`src/rtl/pipe_vr_pkg.sv`:
```
// Shared constants and sizing helpers for the valid/ready pipeline stages.
package pipe_vr_pkg;

    localparam int PIPE_VR_MAX_STAGES = 8;

    // Skid storage needed to absorb every beat granted while ready is in flight.
    function automatic int skid_depth(input int stages);
        return 2 * stages;
    endfunction

    // Bits needed to count 0..depth inclusive.
    function automatic int occ_width(input int depth);
        return $clog2(depth + 1);
    endfunction

endpackage

```
`src/rtl/vr_skid_fifo.sv`:
```
// Circular skid buffer with registered valid and storage-driven read data.
// Optional checks: define REV_PIPE_VR_ASSERT_EN to compile in SVA.
module vr_skid_fifo
    import pipe_vr_pkg::*;
#(
    parameter int unsigned  P_DATA_WIDTH = 32,
    parameter int unsigned  P_DEPTH      = 2,
    localparam int unsigned OCC_W        = unsigned'(occ_width(int'(P_DEPTH)))
) (
    input  logic                    clk,
    input  logic                    rst,
    input  logic                    push,
    input  logic [P_DATA_WIDTH-1:0] wr_data,
    input  logic                    ready_out,
    output logic                    valid_out,
    output logic [P_DATA_WIDTH-1:0] data_out,
    output logic [OCC_W-1:0]        occ_next_c
);

    localparam int unsigned PTR_W = (P_DEPTH > 1) ? $clog2(P_DEPTH) : 1;
    localparam int unsigned LAST  = P_DEPTH - 1;

    logic [P_DATA_WIDTH-1:0] mem [P_DEPTH];
    logic [PTR_W-1:0]        wp;
    logic [PTR_W-1:0]        rp;
    logic [OCC_W-1:0]        occ;
    logic                    valid_q;
    logic                    pop;

    assign pop       = valid_q && ready_out;
    assign valid_out = valid_q;
    assign data_out  = mem[rp];

    // Occupancy after this cycle's push/pop.
    always_comb begin
        occ_next_c = occ;
        case ({push, pop})
            2'b10:   occ_next_c = occ + OCC_W'(1);
            2'b01:   occ_next_c = occ - OCC_W'(1);
            default: occ_next_c = occ;
        endcase
    end

    // Payload storage; contents are don't-care after reset.
    always_ff @(posedge clk) begin
        if (push) begin
            mem[wp] <= wr_data;
        end
    end

    // Pointers, occupancy and output valid, wrapping at a non-power-of-two depth.
    always_ff @(posedge clk) begin
        if (rst) begin
            wp      <= '0;
            rp      <= '0;
            occ     <= '0;
            valid_q <= 1'b0;
        end else begin
            if (push) begin
                wp <= (wp == PTR_W'(LAST)) ? '0 : wp + PTR_W'(1);
            end
            if (pop) begin
                rp <= (rp == PTR_W'(LAST)) ? '0 : rp + PTR_W'(1);
            end
            occ     <= occ_next_c;
            valid_q <= (occ_next_c != '0);
        end
    end

`ifdef REV_PIPE_VR_ASSERT_EN
    a_no_overflow: assert property (@(posedge clk) disable iff (rst)
        !(push && (occ == OCC_W'(P_DEPTH))));

    a_no_underflow: assert property (@(posedge clk) disable iff (rst)
        !(pop && (occ == '0)));

    a_stall_stable: assert property (@(posedge clk) disable iff (rst)
        (valid_q && !ready_out) |=> (valid_q && $stable(data_out)));

    a_occ_bound: assert property (@(posedge clk) disable iff (rst)
        occ <= OCC_W'(P_DEPTH));
`endif

endmodule

```
`src/rtl/rev_pipe_vr.sv`:
```
// Reverse (ready-path) pipeline stage: ready is retimed through P_STAGES flops
// and a 2*P_STAGES skid buffer absorbs beats granted while ready is in flight.
// Optional checks: define REV_PIPE_VR_ASSERT_EN to compile in SVA.
module rev_pipe_vr
    import pipe_vr_pkg::*;
#(
    parameter int unsigned P_DATA_WIDTH = 32,
    parameter int unsigned P_STAGES     = 1
) (
    input  logic                    clk,
    input  logic                    rst,
    input  logic                    valid_in,
    input  logic [P_DATA_WIDTH-1:0] data_in,
    output logic                    ready_in,
    output logic                    valid_out,
    output logic [P_DATA_WIDTH-1:0] data_out,
    input  logic                    ready_out
);

    localparam int unsigned DEPTH      = unsigned'(skid_depth(int'(P_STAGES)));
    localparam int unsigned OCC_W      = unsigned'(occ_width(int'(DEPTH)));
    localparam int unsigned RDY_THRESH = DEPTH - P_STAGES;

    logic [P_STAGES-1:0] rdy;
    logic                push;
    logic [OCC_W-1:0]    occ_next_c;

    assign push     = valid_in && ready_in;
    assign ready_in = rdy[P_STAGES-1];

    vr_skid_fifo #(
        .P_DATA_WIDTH (P_DATA_WIDTH),
        .P_DEPTH      (DEPTH)
    ) u_fifo (
        .clk        (clk),
        .rst        (rst),
        .push       (push),
        .wr_data    (data_in),
        .ready_out  (ready_out),
        .valid_out  (valid_out),
        .data_out   (data_out),
        .occ_next_c (occ_next_c)
    );

    // Grant only while room remains for every beat accepted under grants in flight.
    always_ff @(posedge clk) begin
        if (rst) begin
            rdy <= '0;
        end else begin
            rdy[0] <= (occ_next_c <= OCC_W'(RDY_THRESH));
            for (int i = 1; i < int'(P_STAGES); i++) begin
                rdy[i] <= rdy[i-1];
            end
        end
    end

`ifdef REV_PIPE_VR_ASSERT_EN
    if ((P_STAGES < 1) || (P_STAGES > PIPE_VR_MAX_STAGES)) begin : g_bad_stages
        $error("rev_pipe_vr: P_STAGES out of range 1..%0d", PIPE_VR_MAX_STAGES);
    end
`endif

endmodule

```
`config.mk`:
```
export PLATFORM = ihp-sg13g2
export DESIGN_NAME = rev_pipe_vr
export DESIGN_NICKNAME = d
export VERILOG_FILES = /design/src/rtl/pipe_vr_pkg.sv /design/src/rtl/vr_skid_fifo.sv /design/src/rtl/rev_pipe_vr.sv
export SDC_FILE = /design/constraint.sdc
export NUM_CORES = 1
export LEC_CHECK = 0
export ABC_AREA = 1
export BUFFER_PORTS_ARGS = -buffer_cell sg13g2_buf_4
export CELL_PAD_IN_SITES_DETAIL_PLACEMENT = 0
export CELL_PAD_IN_SITES_GLOBAL_PLACEMENT = 1
export CORE_MARGIN = 35
export CORE_UTILIZATION = 45
export DETAILED_ROUTE_END_ITERATION = 16
export GPL_ROUTABILITY_DRIVEN = 0
export PLACE_DENSITY = 0.93
export SLEW_MARGIN = 40
export SYNTH_ARGS = -nofsm -noshare
export SYNTH_HDL_FRONTEND = slang
export SYNTH_SLANG_ARGS = --single-unit
```
`constraint.sdc`:
```
create_clock -name clk -period 1.55 [get_ports clk]
set_input_delay 0.155 -clock clk [delete_from_list [all_inputs] [get_ports clk]]
set_output_delay 0.155 -clock clk [all_outputs]
set_load 0.02 [all_outputs]
```
==> reports/results.tsv, run 1 <==
metric	value	unit
synth.area.top_cells	dfrbpq_1 (58%), mux2_1 (9.7%), a21oi_1 (5.0%)	
status	finished with violations	
synth_comb_area_leader	simple AND/OR/NAND/NOR gates	
hold_path_class	in2reg	
clkTransAtPathRegs	30	ps
start_util	0.4740	
endpoint_kind	output pin	
place_hpwl	9004	µm
power_density	896.5	mW/mm²
synth_compound_area_frac	0.09851	
fmax	0.7225	GHz
fin_cells	512	
htree_num_levels	4	
wl_per_cell	22.05	µm
areaGrowthSynthToFinish	36.07	%
ys_types	20	
die-area	0.03435	mm²
cp_max_fo	8	
path_class	reg2out	
rsz0062_at_grt	no	
drc	0	
drv_slew	0	
holdWs	11.62	ps
fp.dieW	185.3	µm
yosysTopAreaCellShare	0.5811	
p_leak	336.5	nW
violations	fanout limit	
portBuffers	69	
cts_buffer_depth	2	
grt_usage	0.04529	
ys_warn_count	1	
min-delay-start	data_in[20]	
ios	70	
reg2reg_from	ready_in	
dp_cells	460	
diodes	0	
cts_buffers	17	
fin_crit_sh	0.8930	
synthCells	311	
synth.avg_cell_area	19.25	µm²
grt_pass1_wl	17110	µm
pre_cts_ws	506.9	ps
tightest_slew	249.2	ps
setup_tns	0	ps
drv_fanout	1	
final_nets	541	
drive_gt1_frac	0.1953	
muxShareOfSynthArea	0.09700	
grt_max_degree	17	
grt_pass1_vias	2627	
ctsRootBufferMaster	buf_4	
tritoncts	done	
required	1390	ps
cap_violations	0	
crit_arrival	1230	ps
ys_seq_area_frac	0.5811	
yosys-top-cells-count	dfrbpq_1 (71), inv_1 (36), nand2_1 (35)	
slew_headroom	0.9006	
vias_per_cell	4.729	
yosys.area_share.simple	0.1112	
synth_most_common_cell	dfrbpq_1	
finClkSkew	5.287	ps
initialDrtViolationCount	68	
tap_cells	0	
setup_viol	0	
synth_xor_area_frac	0.002425	
fin_crit	1384	ps
core-area	0.01263	mm²
ys.flop_type	dfrbpq_1	
cts_num_sinks	71	
yosys.area.top_type	dfrbpq_1	
die_h	185.3	µm
crit_path_start_kind	flip-flop	
vias	2421	
ys_ff_latch	71	
cts_setup_buffers	0	
ant_nets	0	
setup_ws	165.9	ps
drt_wl_total	11290	µm
antenna_found_initial	0	
hold_viol	0	
peakVddDrop	20.96	mV
netlist_area	0.005986	mm²
grt-ovfl-total	0	
rows	29	
firstDrtPassIters	4	
clk_latency	330	ps
==> where the power goes <==
part | total [mW] | switching [mW] | internal (mW)
registers | 3.94 | 0.287 | 3.65
clock network | 1.30 | 0.503 | 0.794
logic | 2.06 | 0.996 | 1.07
total | 7.30 | 1.79 | 5.52
==> cells by family (layout without fill, tap and decap cells) <==
logic type	count (synthesis)	after routing
AO/OA/AOI/OAI	65	65
XOR/XNOR	1	1
buffers and inverters	56	187
flip-flops	71	71
multiplexers	32	32
other	1	71
AND/OR/NAND/NOR	85	85
==> metal layers <==
| metal | wire length (µm) | track usage |
|---|---|---|
| Metal2 | 6329 | 0.1146 |
| Metal3 | 4885 | 0.07113 |
| Metal4 | 45 | 0 |
| Metal5 | 30 | 0 |
==> worst paths after layout <==
kind,end,slack [ps],depth (start not counted)
worst min-delay path,u_fifo.mem[1][20],10,3
worst max register to register,u_fifo.mem[1][15],530,6
worst min register to register,u_fifo.mem[0][12],290,2
worst max-delay path,data_out[6],170,4
==> cell type report <==
type	count	area, µm²
timing repair buffer	123	1649
inverter	38	210.5
multi-input combinational	183	1851
clock buffer	17	391.9
clock inverter	9	48.99
sequential	71	3478
fill	648	4483
tie	71	515.3
==> state kept, by name, indices dropped and copies added, names as in the netlist, named ones only <==
register and count:
u_fifo.occ 2, u_fifo.mem 64, ready_in 1, u_fifo.wp 1, u_fifo.rp 1, u_fifo.valid_out 1
==> cell usage in the layout (no fill, tap or decap) <==
cell type	Yosys	layout
dfrbpq_1	71	71
tiehi	1	71
buf_4	0	70
inv_1	36	45
nand2_1	35	35
nor2_1	34	34
a21oi_1	33	33
mux2_1	32	32
o21ai_1	32	32
dlygate4sd3_1	0	26
buf_1	0	25
buf_8	9	17
nand2_2	7	7
nor3_1	3	3
inv_2	2	2
nand3_1	2	2
buf_2	5	2
nor2_2	1	1
xor2_1	1	1
nor2b_1	1	1
nand2b_1	1	1
nand2b_2	1	1
==> timing repair <==
action	CTS	global route
endpoints found under the hold margin	20	13
resized for setup	0	0
hold buffers	15	11
setup endpoints to repair	0	0
==> metrics by stage <==
step             util  total power, mW  area [µm²]
2_1_floorplan       -            5.236        6494
3_3_place_gp   0.5764            5.960        7279
3_5_place_dp   0.5764            6.038        7279
4_1_cts        0.6307            7.382        7965
5_1_grt        0.6450            7.705        8145
6_report       0.6450            7.301        8145
==> critical path, stage by stage, from the launching register on <==
cell and delay [ps]:
dfrbpq_1 260, buf_2 160, buf_2 180, mux2_1 200
buf_4 90
(Power assumes the default switching activity.)
==> inputs of run 2 (changes only) <==
--- a/config.mk
+++ b/config.mk
@@ -14,6 +14,7 @@
 export DETAILED_ROUTE_END_ITERATION = 16
 export GPL_ROUTABILITY_DRIVEN = 0
 export PLACE_DENSITY = 0.93
+export REMOVE_ABC_BUFFERS = 1
 export SLEW_MARGIN = 40
 export SYNTH_ARGS = -nofsm -noshare
 export SYNTH_HDL_FRONTEND = slang
==> run 2 against run 1 <==
Compared with the run above: the flow still finishes with violations (fanout limit); non-clock buffer count decreased by 21; cell area decreased by 4.3%; via count decreased by 1.8%; clock skew decreased by 1.7 ps; count of clock-buffer cells in the layout unchanged; critical path type unchanged.
==> reports/results.tsv, run 2 (synthesized netlist as in run 1, its figures left out) <==
metric	value	unit
drt-metal2-wl	5778	µm
drv_slew	0	
cts_buffer_depth	2	
fin_crit	1380	ps
fin_crit_sh	0.8903	
rows	29	
cts_resized	0	
multi_input_area	0.001851	mm²
hold_viol	0	
fp.dieW	185.3	µm
cts_setup_buffers	0	
endpoint_kind	output pin	
antenna_found_initial	0	
place_hpwl	9050	µm
crit_arrival	1220	ps
portBuffers	69	
initialDrtViolationCount	62	
rsz0062_at_grt	no	
die-area	0.03435	mm²
die_h	185.3	µm
areaGrowthSynthToFinish	30.28	%
status	finished with violations	
hold_path_class	in2reg	
firstDrtPassIters	4	
crit_path_start_kind	flip-flop	
p_leak	350.5	nW
p_clk_frac	0.178	
worstHoldPathCells	3	
cts_buffers	17	
grt_pass1_wl	16830	µm
setup_tns	0	ps
grt-ovfl-total	0	
setup_viol	0	
start_util	0.4740	
top_register	u_fifo.mem	
diodes	0	
route.metal4.wl	63	µm
violations	fanout limit	
grt_max_degree	17	
grt_usage	0.04415	
finish.utilization	0.6175	
grt_pass1_vias	2573	
ios	70	
tap_cells	0	
clk_latency	320	ps
ant_nets	0	
metal3_length	5169	µm
path_class	reg2out	
peakVddDrop	13.41	mV
drv_fanout	1	
combPwrFrac	0.278	
core-area	0.01263	mm²
power_density	928.7	mW/mm²
drc	0	
slew_headroom	0.8997	
clkTransAtPathRegs	30	ps
fillCellCount	668	
cts_num_sinks	71	
hold_buffers	3	
tritoncts	done	
tightest_slew	251.5	ps
power_frac_seq	0.544	
fmax	0.7247	GHz
vias	2377	
rr_worst_depth	6	
required	1390	ps
finClkSkew	3.623	ps
cp_max_fo	8	
power.switching	1.758	mW
vias_per_cell	4.841	
p_int	5.484	mW
r2r_setup_slack	520	ps
cap_violations	0	
drt_wl_total	11010	µm
r2r-end	u_fifo.mem[0][2]	
htree_num_levels	4	
drive_gt1_frac	0.2057	
final_nets	520	
reg2reg_from	ready_in	
wl_per_cell	22.43	µm
p_sw_frac	0.2428	
largest_register_ff_count	64	
seqCellArea	0.003478	mm²
mostFrequentLayoutCells	dfrbpq_1 (71), tiehi (71), buf_4 (70)	
ctsRootBufferMaster	buf_4	
cp-endpoint	data_out[24]	
reg_top3	u_fifo.mem (64), u_fifo.occ (2)	
==> run 2: cell count changes in the layout (fill, tap and decap cells not counted), sizes merged <==
cell and delta:
buf -1, dlygate4sd3 -20
==> run 2: through the flow <==
step | area [µm²] | setup WS, ps | cells | power (mW) | hold slack, ps
floorplan | 6055 | 279.1 | 363 | 5.055 | 207.7
global placement | 7259 | 490.1 | 459 | 5.955 | 276.9
detailed placement | 7259 | 486.9 | 459 | 6.030 | 280.9
CTS | 7749 | 122.1 | 488 | 7.349 | 1.222
global route | 7798 | 62.91 | 491 | 7.647 | 1.541
finish | 7798 | 170.1 | 491 | 7.242 | 11.11
==> run 2: worst min-delay path by stage <==
| stage | start | end |
|---|---|---|
| 2_1_floorplan | rst | ready_in |
| 3_3_place_gp | u_fifo.mem[0][22] | u_fifo.mem[0][22] |
| 3_5_place_dp | u_fifo.mem[0][22] | u_fifo.mem[0][22] |
| 4_1_cts | data_in[3] | u_fifo.mem[1][3] |
| 5_1_grt | data_in[20] | u_fifo.mem[1][20] |
| 6_report | data_in[11] | u_fifo.mem[1][11] |
==> run 2: power by group through the flow <==
stage	combinational [mW]	clock [mW]	sequential, mW
finish	2.01	1.29	3.94
CTS	2.08	1.32	3.95
global route	2.25	1.39	4.00
global placement	2.02	0	3.94
detailed placement	2.06	0	3.97
floorplan	1.15	0	3.90
==> run 2: area by class of cell <==
type,instances,share of cell area
clock buffer,17,0.05026
timing repair buffer,102,0.1671
tie,71,0.06608
clock inverter,9,0.006282
sequential,71,0.4460
multi-input combinational,183,0.2373
inverter,38,0.02699
==> run 2: worst max-delay path, cell delays in order, from the launching register on <==
cell and delay (ps):
dfrbpq_1 300, buf_1 280, mux2_1 230, buf_4 90
==> run 2: metal layers <==
metal / GRT usage / share of wire / up-vias
Metal5: 0 / 0 / -
Metal4: 0 / 0.0057 / 0
Metal3: 0.07803 / 0.47 / 17
Metal2: 0.1007 / 0.52 / 1025
Metal1: - / - / 1335
==> inputs of run 3 (changes only) <==
--- a/config.mk
+++ b/config.mk
@@ -9,11 +9,11 @@
 export BUFFER_PORTS_ARGS = -buffer_cell sg13g2_buf_4
 export CELL_PAD_IN_SITES_DETAIL_PLACEMENT = 0
 export CELL_PAD_IN_SITES_GLOBAL_PLACEMENT = 1
-export CORE_MARGIN = 35
 export CORE_UTILIZATION = 45
 export DETAILED_ROUTE_END_ITERATION = 16
 export GPL_ROUTABILITY_DRIVEN = 0
 export PLACE_DENSITY = 0.93
+export RECOVER_POWER = 50
 export REMOVE_ABC_BUFFERS = 1
 export SLEW_MARGIN = 40
 export SYNTH_ARGS = -nofsm -noshare
==> run 3 against run 2 <==
Compared with the run above: the run still ends with fanout limit unresolved; hold slack is essentially flat; core utilization shrank 0.48 points; sequential cell count is the same; sequential share of layout area shrank 0.96 points; cell area grew 2.2%; die area shrank 34%; wire length shrank 11%; highest routed layer unchanged; sequential power is essentially flat; non-clock buffer count grew 15; critical path depth grew 1; register-to-register slack lost 150 ps; first-iteration DRC count grew 23%.
==> reports/results.tsv, run 3 (synthesized netlist as in run 1, its figures left out) <==
metric	value	unit
status	finished with violations	
violations	fanout limit	
antenna_found_initial	0	
cap_violations	0	
grt_pass1_wl	15930	µm
hold_viol	0	
p_int	5.469	mW
holdWs	10.73	ps
drv_fanout	1	
routed.top_layer	Metal4	
p_sw_frac	0.2416	
tightest_slew	228.7	ps
mostFrequentLayoutCells	dfrbpq_1 (71), tiehi (71), buf_4 (67)	
fin_cells	506	
postPlaceCellArea	0.007274	mm²
ant_nets	0	
p_leak	369.7	nW
areaGrowthSynthToFinish	33.16	%
endpoint_kind	output pin	
crit_arrival	1240	ps
rows	30	
die-area	0.02260	mm²
path_class	reg2out	
required	1390	ps
firstDrtPassIters	4	
fmax	0.7164	GHz
p_clk_frac	0.180	
cts_resized	0	
finish.utilization	0.6127	
drt-metal2-wl	5328	µm
tritoncts	done	
peakVddDrop	14.29	mV
drt_wl_total	9814	µm
cts_buffers	17	
grt_max_degree	17	
wl_per_cell	19.40	µm
drc	0	
drive_gt1_frac	0.1700	
power_density	904.8	mW/mm²
reg_top3	u_fifo.mem (64), u_fifo.occ (2)	
die_h	150.3	µm
fin_crit_sh	0.9006	
htree_num_levels	4	
top_register	u_fifo.mem	
fillCellCount	679	
combPwrFrac	0.275	
route.metal4.wl	45	µm
fin_crit	1396	ps
tap_cells	0	
vias_per_cell	4.868	
final_nets	535	
finClkSkew	3.623	ps
rsz0062_at_grt	no	
initialDrtViolationCount	76	
hold_path_class	in2reg	
slew_headroom	0.9088	
cts_buffer_depth	2	
cts_num_sinks	71	
clk_latency	330	ps
grt_pass1_vias	2720	
clkTransAtPathRegs	30	ps
portBuffers	69	
start_util	0.4601	
finish.instance_area	0.007971	mm²
dp_cells	461	
fp.dieW	150.3	µm
power.switching	1.743	mW
grt_usage	0.06371	
metal3_length	4440	µm
vias	2463	
setup_tns	0	ps
grt-ovfl-total	0	
place_hpwl	7670	µm
ios	70	
core-area	0.01301	mm²
cp_max_fo	8	
diodes	0	
largest_register_ff_count	64	
crit_path_start_kind	flip-flop	
ctsRootBufferMaster	buf_4	
setup_viol	0	
drv_slew	0	
power_frac_seq	0.544	
[run 3: cell count changes in the layout (fill, tap and decap cells not counted)]
cell	before	now
buf_4	70	67
nor2_2	1	0
buf_1	23	32
nand2_2	7	2
inv_1	45	47
buf_2	4	0
inv_2	2	0
nor2_1	34	35
dlygate4sd3_1	6	19
nand2_1	35	40
[run 3: metal layers]
layer   vias up  GRT usage
Metal1     1369          -
Metal2     1085     0.1561
Metal3        9     0.1043
Metal4        0          0
Metal5        -          0
[run 3: final cells by class]
type | instances | area [µm²] | area share
flip-flops and latches | 71 | 3478 | 0.4364
multi-input cells | 183 | 1829 | 0.2295
repair buffers | 117 | 1501 | 0.1883
tie cells | 71 | 515.3 | 0.06465
clock buffers | 17 | 391.9 | 0.04917
inverters | 38 | 206.8 | 0.02595
clock inverters | 9 | 48.99 | 0.006146
[run 3: final timing paths]
kind | slack (ps) | start | to | depth (start not counted)
setup / recovery | 150 | flip-flop | data_out[22] | 4
hold / removal | 10 | data_in[16] | u_fifo.mem[1][16] | 3
setup reg to reg | 370 | ready_in | u_fifo.mem[0][15] | 6
hold reg to reg | 290 | u_fifo.mem[0][27] | u_fifo.mem[0][27] | 2
[run 3: power by group through the flow]
stage	clock network [mW]	registers, mW	logic, mW
floorplan	0	3.90	1.15
global placement	0	3.93	1.98
detailed placement	0	3.96	2.02
CTS	1.33	3.93	2.06
global route	1.42	3.99	2.20
finish	1.30	3.93	1.98
[run 3: through the flow]
step	worst slack [ps]	total power, mW
after floorplan	279.1	5.055
after global placement	527.3	5.913
after detailed placement	479.0	5.977
after CTS	114.7	7.321
after global routing	56.26	7.611
final	154.1	7.212
[run 3: critical path: stages (launching register included)]
cell and delay (ps):
dfrbpq_1 230, buf_4 150, buf_1 220, mux2_1 220
buf_4 90
[run 3: what timing repair did]
action,CTS,global route
setup buffers,0,0
hold endpoints to repair,17,7
hold buffers,14,5
